### config.mk
export PLATFORM = asap7
export DESIGN_NAME = mem_arbiter
export DESIGN_NICKNAME = d
export VERILOG_FILES = /design/src/rtl/mem_arbiter.sv
export SDC_FILE = /design/constraint.sdc
export NUM_CORES = 1
export LEC_CHECK = 0
export BUFFER_PORTS_ARGS = -buffer_cell BUFx2_ASAP7_75t_R
export CORE_MARGIN = 1
export CORE_UTILIZATION = 30
export CORNER = TC
export CTS_CLUSTER_DIAMETER = 8
export DETAILED_ROUTE_END_ITERATION = 6
export GPL_ROUTABILITY_DRIVEN = 0
export PLACE_DENSITY = 0.56
export RECOVER_POWER = 25
export SKIP_LAST_GASP = 1
export SYNTH_ARGS = -nofsm -noshare
export SYNTH_HDL_FRONTEND = slang
export SYNTH_SLANG_ARGS = --single-unit
### constraint.sdc
# times in ps, capacitances in fF
create_clock -name clk_i -period 325 [get_ports clk_i]
set_input_delay 0 -clock clk_i [delete_from_list [all_inputs] [get_ports clk_i]]
set_output_delay 0 -clock clk_i [all_outputs]
set_load 2 [all_outputs]
### src/rtl/mem_arbiter.sv
// mem_arbiter: shares one single-port memory between the core control FSM
// (port 0) and the program loader / debug port (port 1). One transaction is
// registered onto the memory strobes at a time. Reads wait RD_LAT cycles for
// the memory, then return data with a one-cycle ack to the owning port.
// Optional feature macro: MEM_ARB_ROUND_ROBIN_EN. When it is defined, ties
// alternate between the two ports. When it is not defined, port 0 has fixed
// priority.
module mem_arbiter #(
  parameter int ADDR_W = 10,
  parameter int RD_LAT = 1
) (
  input  logic              clk_i,
  input  logic              rst_i,
  input  logic [1:0]        req_i,
  input  logic [1:0]        we_i,
  input  logic [ADDR_W-1:0] addr0_i,
  input  logic [ADDR_W-1:0] addr1_i,
  input  logic [31:0]       wdata0_i,
  input  logic [31:0]       wdata1_i,
  output logic [1:0]        ack_o,
  output logic [31:0]       rdata_o,
  output logic              busy_o,
  output logic              owner_o,
  output logic [ADDR_W-1:0] addr_o,
  output logic              wr_en_o,
  output logic              rd_en_o,
  output logic [31:0]       mem_data_o,
  input  logic [31:0]       mem_data_i
);

  typedef enum logic [1:0] {
    IDLE  = 2'd0,
    ISSUE = 2'd1,
    WAIT  = 2'd2,
    DONE  = 2'd3
  } state_t;

  localparam logic [2:0] LAT_C = 3'(RD_LAT);

  state_t     state_r;
  logic [2:0] cnt_r;
  logic       grant_s;
`ifdef MEM_ARB_ROUND_ROBIN_EN
  logic       last_r;
`endif

  // Pick the port to grant from the current requests; only a tie needs policy.
  always_comb begin
    grant_s = 1'b0;
    case (req_i)
      2'b01:   grant_s = 1'b0;
      2'b10:   grant_s = 1'b1;
`ifdef MEM_ARB_ROUND_ROBIN_EN
      2'b11:   grant_s = ~last_r;
`else
      2'b11:   grant_s = 1'b0;
`endif
      default: grant_s = 1'b0;
    endcase
  end

  // Transaction FSM: every output is a register, so the strobes, ack and
  // busy flag are all set one state ahead.
  always_ff @(posedge clk_i) begin
    if (rst_i) begin
      state_r    <= IDLE;
      cnt_r      <= 3'd0;
      ack_o      <= 2'b00;
      rdata_o    <= 32'd0;
      busy_o     <= 1'b0;
      owner_o    <= 1'b0;
      addr_o     <= {ADDR_W{1'b0}};
      wr_en_o    <= 1'b0;
      rd_en_o    <= 1'b0;
      mem_data_o <= 32'd0;
`ifdef MEM_ARB_ROUND_ROBIN_EN
      last_r     <= 1'b1;
`endif
    end else begin
      case (state_r)
        IDLE: begin
          ack_o <= 2'b00;
          if (|req_i) begin
            state_r    <= ISSUE;
            busy_o     <= 1'b1;
            owner_o    <= grant_s;
            addr_o     <= grant_s ? addr1_i : addr0_i;
            mem_data_o <= grant_s ? wdata1_i : wdata0_i;
            wr_en_o    <= we_i[grant_s];
            rd_en_o    <= ~we_i[grant_s];
`ifdef MEM_ARB_ROUND_ROBIN_EN
            last_r     <= grant_s;
`endif
          end
        end
        ISSUE: begin
          wr_en_o <= 1'b0;
          rd_en_o <= 1'b0;
          if (wr_en_o) begin
            state_r <= DONE;
            ack_o   <= owner_o ? 2'b10 : 2'b01;
          end else begin
            cnt_r   <= LAT_C;
            state_r <= WAIT;
          end
        end
        WAIT: begin
          cnt_r <= cnt_r - 3'd1;
          // The memory presents data in the last counted cycle.
          if (cnt_r == 3'd1) begin
            rdata_o <= mem_data_i;
            state_r <= DONE;
            ack_o   <= owner_o ? 2'b10 : 2'b01;
          end
        end
        DONE: begin
          ack_o   <= 2'b00;
          busy_o  <= 1'b0;
          state_r <= IDLE;
        end
        default: begin
          state_r <= IDLE;
          ack_o   <= 2'b00;
          busy_o  <= 1'b0;
          wr_en_o <= 1'b0;
          rd_en_o <= 1'b0;
        end
      endcase
    end
  end

endmodule
== Word-level counts from Yosys, hierarchy flattened ==
Cells that the tools add are included.

* Register bits: 85
* Output and inout bits: 80

* Add/sub/neg operators: 1
* $lt $le $gt $ge: 1
* Equal/unequal tests: 9
* Multiplexer cells: 21
* Bitwise operators: 1
* Reductions and logical operators: 13

{| class="wikitable"
|+ Operators by type and width
! cell !! number
|-
| $mux 32 || 1
|-
| $reduce_and 2->1 || 7
|-
| $mux 10 || 1
|-
| $mux 2 || 5
|-
| $ne 2x2->1 const B || 4
|-
| $pmux 2 s4 || 1
|-
| $mux 1 || 7
|-
| $eq 2x2->1 const B || 3
|-
| $pmux 1 s2 || 3
|-
| $pmux 2 s3 || 1
|-
| $pmux 3 s2 || 1
|-
| $reduce_bool 2->1 || 3
|-
| $reduce_or 2->1 || 2
|-
| $eq 3x1->1 const B || 1
|-
| $mux 3 || 1
|-
| $sub 3x1->3 const B || 1
|-
| $eq 2x1->1 const B || 1
|-
| $logic_not 2->1 || 1
|-
| $lt 1x2->1 const B || 1
|-
| $not 1->1 || 1
|}

== Longest topological paths before layout ==
Gate-level depths: netlist of the first run.

* Depth in word-level cells: 7
* Mapped depth: 7
* Mapped depth without buffers: 4

== Worst setup path before layout of the first run ==
No wires, ideal clock.

* Path type: register to register
* From: reg state_r[0]
* To: reg rdata_o[10]
* Library setup time: 20.1 ps
* Arrival time: 224.6 ps
* Data required time: 304.9 ps
* Setup slack: 80.3 ps
* Cell stages (with the launch flop): 8
* Buffers on the path: 3
* Cell sequence: DFFHQNx1 > BUFx6f > INVx2 > OR5x1 > BUFx6f > BUFx6f > NAND2x1 > OA211x2

* Word-level cells in the longest chain between the ends: 2

{| class="wikitable"
|+ RTL lines
! item !! RTL line !! RTL
|-
| start, declared || 40 || <nowiki>state_t state_r;</nowiki>
|-
| start signal, assigned || 66 || <nowiki>state_r <= IDLE;</nowiki>
|-
| start signal, assigned || 84 || <nowiki>state_r <= ISSUE;</nowiki>
|-
| start signal, assigned || 100 || <nowiki>state_r <= DONE;</nowiki>
|-
| $eq 2x2->1 || 80 || <nowiki>case (state_r)</nowiki>
|-
| $reduce_and 2->1 (no source line) || - ||
|-
| end signal, assigned || 111 || <nowiki>rdata_o <= mem_data_i;</nowiki>
|-
| end, declared || 21 || <nowiki>output logic [31:0] rdata_o,</nowiki>
|}

Every way passes these cells.
A chain may end at the register's enable or synchronous reset.

== Final worst setup path of the first run ==
* From: reg state_r[1]
* To: reg rdata_o[1]

Same word-level chain as after synthesis.

==> results of run 1 <==
[layer usage]
layer / track usage, % / up-vias / wire (um)
M1: - / 2491 / -
M2: 17.24 / 3042 / 651
M3: 13.02 / 399 / 722
M4: 4.066 / 94 / 214
M5: 2.876 / 0 / 81
M6: 0 / 0 / 0
M7: 0 / - / 0
[worst min path at each step]
stage	cells past startpoint	startpoint	endpoint
3_5_place_dp	2	rst_i	state_r[0]$_SDFFE_PP0P_
6_report	5	wdata1_i[14]	mem_data_o[14]$_SDFFE_PP0P_
4_1_cts	3	wdata0_i[8]	mem_data_o[8]$_SDFFE_PP0P_
5_1_grt	5	wdata1_i[3]	mem_data_o[3]$_SDFFE_PP0P_
2_1_floorplan	2	req_i[0]	owner_o$_SDFFE_PP0P_
3_3_place_gp	2	rst_i	state_r[0]$_SDFFE_PP0P_
[placed cells by master (no fill, tap or decap)]
cell type  synthesis  routed
NOR2x1             2       2
AND2x2             4       4
NAND2x1           36      36
INVx2              1       2
AO221x1            1       1
BUFx2             37     439
OA211x2           74      74
BUFx10             0       1
AOI21x1            4       4
INVx3              0       2
AOI221x1           2       2
XNOR2x2            2       2
OR2x2              2       2
BUFx24             0       1
NOR3x1             1       1
OR3x1              3       3
BUFx3              3       5
INVx1             89      88
OA21x2             8       8
OR5x1              1       1
BUFx4              0       9
BUFx6f             4       4
AND3x1            46      46
OAI21x1            3       3
AND4x1             1       1
AO21x1            86      86
DFFHQNx1          85      85
[stage by stage]
| stage | area, um2 | util [%] | total power, mW | hold slack, ps |
|---|---|---|---|---|
| 3_3_place_gp | 74.66 | 38.62 | 0.8600 | 29.90 |
| 6_report | 93.63 | 48.43 | 1.115 | 11.71 |
| 5_1_grt | 93.63 | 48.43 | 1.157 | 6.637 |
| 4_1_cts | 88.18 | 45.61 | 1.104 | -18.79 |
| 2_1_floorplan | 59.46 | - | 0.7550 | 19.19 |
| 3_5_place_dp | 74.66 | 38.62 | 0.8630 | 30.56 |
[flip-flops by register name (all words and copies together), names as in the netlist, 2 cells and up]
register,cells
ack_o,2
addr_o,10
cnt_r,3
mem_data_o,32
rdata_o,32
state_r,2
[final cells by class]
type | count | area [um2]
Fill cell | 923 | 99.70
Timing Repair Buffer | 445 | 32.81
Multi-Input combinational cell | 276 | 27.18
Sequential cell | 85 | 24.79
Inverter | 90 | 3.966
Tap cell | 102 | 2.974
Clock buffer | 14 | 1.779
Clock inverter | 2 | 0.1458
[tightest hold or removal path, stage by stage]
cell and delay, ps:
BUFx2 15, AND3x1 14, AO21x1 16, BUFx2 17
OA211x2 29
[repair_timing]
item                       CTS  global route
hold buffers               159            75
hold endpoints to repair    82            26
setup endpoints to repair    0             0
[cell usage after synthesis]
cell	n	share of area, %
AND2x2	4	0.59
AND3x1	46	6.8
AND4x1	1	0.17
AO21x1	86	13
AO221x1	1	0.25
AOI21x1	4	0.78
AOI221x1	2	0.69
BUFx2	37	4.5
BUFx3	3	0.44
BUFx6f	4	0.98
DFFHQNx1	85	42
INVx1	89	6.5
INVx2	1	0.098
NAND2x1	36	5.3
NOR2x1	2	0.29
NOR3x1	1	0.27
OA211x2	74	15
OA21x2	8	1.4
OAI21x1	3	0.59
OR2x2	2	0.29
OR3x1	3	0.44
OR5x1	1	0.20
XNOR2x2	2	0.54
[where the power goes]
group          leakage [nW]  switching (mW)  internal (mW)  total [mW]
Clock                  2.46           0.104          0.105       0.209
Sequential             19.0          0.0287          0.409       0.438
Combinational          64.4           0.214          0.253       0.467
Total                  85.9           0.347          0.767        1.11
[cell families (layout without fill, tap and decap cells)]
group | count (synthesis) | after routing | share of synthesized area, %
AO/OA/AOI/OAI | 178 | 178 | 30.85
XOR/XNOR | 2 | 2 | 0.5395
buffers and inverters | 134 | 551 | 12.60
flip-flops | 85 | 85 | 41.69
AND/OR/NAND/NOR | 96 | 96 | 14.32
==> summary.txt, run 1 <==
CP Launch Type: flop
PD cells: 11900 nW/um2
Setup TNS: 0 ps
Area grow syn2layout: 57.48%
Non-Filler Instances: 1014
Clock sinks: 85
I/O pins: 202
Vias per inst: 5.943
First-pass DRT Iterations: 4
Slew @ Worst Pin: 147.3 ps
DRC: 0
CP Capture Type: flop
Mapped Nets: 617
Root Buffer: BUFx4
Row Count: 51
CP peak stage delay: 84 ps
RSZ-0062 raised after global routing: no
Gr usage total: 7.532%
Synth cell types: 23
Fraction of layout cells with a size suffix above 1: 60.64%
Reg2reg setup slack: 37 ps
Core Area: 193.3 um2
Worst Setup EP: rdata_o[1]$_SDFFE_PP0P_
WP buf/inv: 2
Seq/Total Area, Yosys: 41.69%
Largest net degree at the start of global routing: 66
First DRT Iteration DRCs: 153
Final min period: 287.7 ps
CTS tree: built
Die Wd: 16.08 um
Fin nets: 1029
Crit path max-delay cell type: DFFHQNx1
Setup violators final: 0
R2r endpoint: rdata_o[1]$_SDFFE_PP0P_
Final worst slack: 37.35 ps
Clk slew on worst S/H paths: 25 ps
Leakage power total: 85.94 nW
Max Slew Vio Count: 0
First-pass GRT wire length: 2570 um
Avg Synthesized Cell Area: 0.1201 um2
Post-DP HPWL: 1132 um
CP Cell Sequence: OR5x1 > BUFx6f > NAND2x1 > OA211x2 > BUFx2
Port bufs: 201
Peak VDD IR: 2789 uV
Worst Skew: 3.302 ps
CTS H-tree depth: 3
R2R depth: 5
WL per Instance: 1.647 um
Cells after Synth: 495
Dpl ws: 60.95 ps
Diodes inserted: 0
MaxCap Viol Count: 0
Yosys warns: 1
CP required: 378 ps
DR vias: 6026
Clk Latency, worst-skew pair: 64 ps
Status: complete, no violations
Initial Util: 30.75%
Tcrit/Tclk final: 88.51%
Die Footprint: 258.5 um2
Slew margin rel.: 53.97%
Critical Path Fanout Max: 65
Worst r2r src: state_r[1]$_SDFFE_PP0P_
Vias in the first global route: 5453
Clock buffer depth: 2
Seq cells post-synth: 85
Critical Path Stages: 5
Post-CTS resize count: 0
Die H: 16.08 um
CTS Buf Count: 9
WP data arrival: 341 ps
Placed Instances: 764
Routed wire length: 1670 um
Crit Path Category: reg -> reg
Final Hold Vio Count: 0
Crit path launch: state_r[1]$_SDFFE_PP0P_
GR Overflow Total: 0
Worst hold path class: in -> reg
Post-Syn Area: 59.46 um2
Setup bufs post-CTS: 0
Worst path top cell family by delay: flip-flops
Max Clock Freq: 3476 MHz
ANT nets after route: 0
Note: power is estimated with default switching activity, not from simulation.
==> run 2, diff against run 1 <==
--- a/config.mk
+++ b/config.mk
@@ -7,5 +7,7 @@
 export LEC_CHECK = 0
 export BUFFER_PORTS_ARGS = -buffer_cell BUFx2_ASAP7_75t_R
-export CORE_MARGIN = 1
+export CELL_PAD_IN_SITES_DETAIL_PLACEMENT = 1
+export CELL_PAD_IN_SITES_GLOBAL_PLACEMENT = 1
+export CORE_MARGIN = 1.2
 export CORE_UTILIZATION = 30
 export CORNER = TC
@@ -13,5 +15,5 @@
 export DETAILED_ROUTE_END_ITERATION = 6
 export GPL_ROUTABILITY_DRIVEN = 0
-export PLACE_DENSITY = 0.56
+export PLACE_DENSITY = 0.71
 export RECOVER_POWER = 25
 export SKIP_LAST_GASP = 1
==> constraint.sdc (replaced) <==
# times in ps, capacitances in fF
create_clock -name clk_i -period 325 [get_ports clk_i]
set_input_delay 16.25 -clock clk_i [delete_from_list [all_inputs] [get_ports clk_i]]
set_output_delay 16.25 -clock clk_i [all_outputs]
set_load 2 [all_outputs]
==> summary.txt, run 2 (synthesized netlist as in run 1, its figures left out) <==
Die Footprint: 271.5 um2
Peak VDD IR: 3292 uV
Setup violators final: 0
CP Capture Type: flop
Slew margin rel.: 59.51%
R2r endpoint: rdata_o[7]$_SDFFE_PP0P_
Setup TNS: 0 ps
Status: complete, no violations
WL per Instance: 2.113 um
Clock buffer depth: 2
Dpl ws: 35.37 ps
RSZ-0062 raised after global routing: no
Row Count: 51
Gr usage total: 8.421%
First-pass GRT wire length: 2900 um
I/O pins: 202
Setup bufs post-CTS: 0
Die Wd: 16.48 um
Worst r2r src: state_r[0]$_SDFFE_PP0P_
Final worst slack: 28.85 ps
Total power draw: 1.117 mW
Worst hold path stage count: 5
MaxCap Viol Count: 0
Clk Latency, worst-skew pair: 65 ps
Leakage power total: 76.08 nW
Max Clock Freq: 3377 MHz
Commonest non-fill, non-tap cells in the layout: 314 x BUFx2, 88 x INVx1, 86 x AO21x1
Hold_sp: we_i[0]
Hold Slack: 7.155 ps
Final Hold Vio Count: 0
CP peak stage delay: 88 ps
WHS Endpoint: rd_en_o$_SDFFE_PP0P_
Worst hold path class: in -> reg
CP required: 380 ps
Core Area: 192.6 um2
Fin nets: 907
Crit path launch: state_r[0]$_SDFFE_PP0P_
CP Cell Sequence: INVx2 > OR5x1 > BUFx6f > NAND2x1 > OA211x2
WP data arrival: 351 ps
Post-DP HPWL: 1273 um
Worst path top cell family by delay: flip-flops
Max Slew Vio Count: 0
CTS H-tree depth: 3
First DRT Iteration DRCs: 123
Worst Skew: 3.401 ps
CTS tree: built
Final min period: 296.2 ps
Largest regs: mem_data_o x32, rdata_o x32, addr_o x10
Commonest non-fill, non-tap cell in the layout: BUFx2
Initial Util: 30.87%
PD cells: 13040 nW/um2
Vias per inst: 6.352
Root Buffer: BUFx4
Fraction of layout cells with a size suffix above 1: 54.56%
R2R depth: 5
First-pass DRT Iterations: 2
Crit Path Category: reg -> reg
GR Overflow Total: 0
DR vias: 5666
Clk slew on worst S/H paths: 29 ps
DRC: 0
Die H: 16.48 um
Crit path max-delay cell type: DFFHQNx1
Clock sinks: 85
Largest net degree at the start of global routing: 66
Slew @ Worst Pin: 129.6 ps
ANT nets after route: 0
Diodes inserted: 0
Vias in the first global route: 5684
Area grow syn2layout: 44.02%
Port bufs: 201
CTS Buf Count: 9
CP Launch Type: flop
Reg2reg setup slack: 29 ps
Tcrit/Tclk final: 91.12%
Critical Path Fanout Max: 65
WP buf/inv: 2
Routed wire length: 1885 um
run 2: cell types whose count changed in the layout (fill, tap and decap cells not counted):
cell / delta
BUFx3: +2
CKINVDCx5p33: +2
BUFx24: +1
CKINVDCx6p67: +1
BUFx2: -125
BUFx10: -1
BUFx6f: -2
run 2: repair_timing:
action | CTS | global route
hold buffers | 113 | 0
gates resized for setup | 0 | 0
endpoints found under the hold margin | 81 | 0
run 2: final cells by class:
cell class | count | area (um2)
Timing Repair Buffer | 323 | 23.79
Fill cell | 1360 | 107.0
Inverter | 90 | 3.966
Multi-Input combinational cell | 276 | 27.18
Sequential cell | 85 | 24.79
Clock buffer | 11 | 1.793
Clock inverter | 5 | 1.137
Tap cell | 102 | 2.974
run 2: layer usage:
layer / track usage (%) / routed length [um]
M2: 17.83 / 741
M3: 15.88 / 833
M4: 4.674 / 220
M5: 2.911 / 91
M6: 0 / 0
M7: 0 / 0
run 2: worst register-to-register path, stage delays in order, from the launching register on:
cell and delay [ps]:
DFFHQNx1 88, INVx2 24, OR5x1 53, BUFx6f 40, NAND2x1 49, OA211x2 30
run 2: worst max-delay path by stage:
| stage | cells after the start | slack, ps | endpoint |
|---|---|---|---|
| after floorplan | 7 | 80 | rdata_o[10]$_SDFFE_PP0P_ |
| after global placement | 5 | 44 | rdata_o[7]$_SDFFE_PP0P_ |
| after detailed placement | 5 | 35 | rdata_o[6]$_SDFFE_PP0P_ |
| after CTS | 5 | 36 | rdata_o[7]$_SDFFE_PP0P_ |
| after global routing | 5 | 22 | rdata_o[12]$_SDFFE_PP0P_ |
| final | 5 | 29 | rdata_o[7]$_SDFFE_PP0P_ |
run 2: stage by stage:
step | area, um2 | std cells | utilization [%]
after floorplan | 59.46 | 495 | -
final | 85.63 | 892 | 44.46
after global placement | 74.46 | 763 | 38.66
after CTS | 85.63 | 892 | 44.46
after global routing | 85.63 | 892 | 44.46
after detailed placement | 74.46 | 763 | 38.66
run 2: report_power, final:
| part | internal (mW) | switching [mW] | total [mW] |
|---|---|---|---|
| Sequential | 0.409 | 0.0314 | 0.441 |
| Clock | 0.121 | 0.123 | 0.244 |
| Combinational | 0.224 | 0.208 | 0.432 |
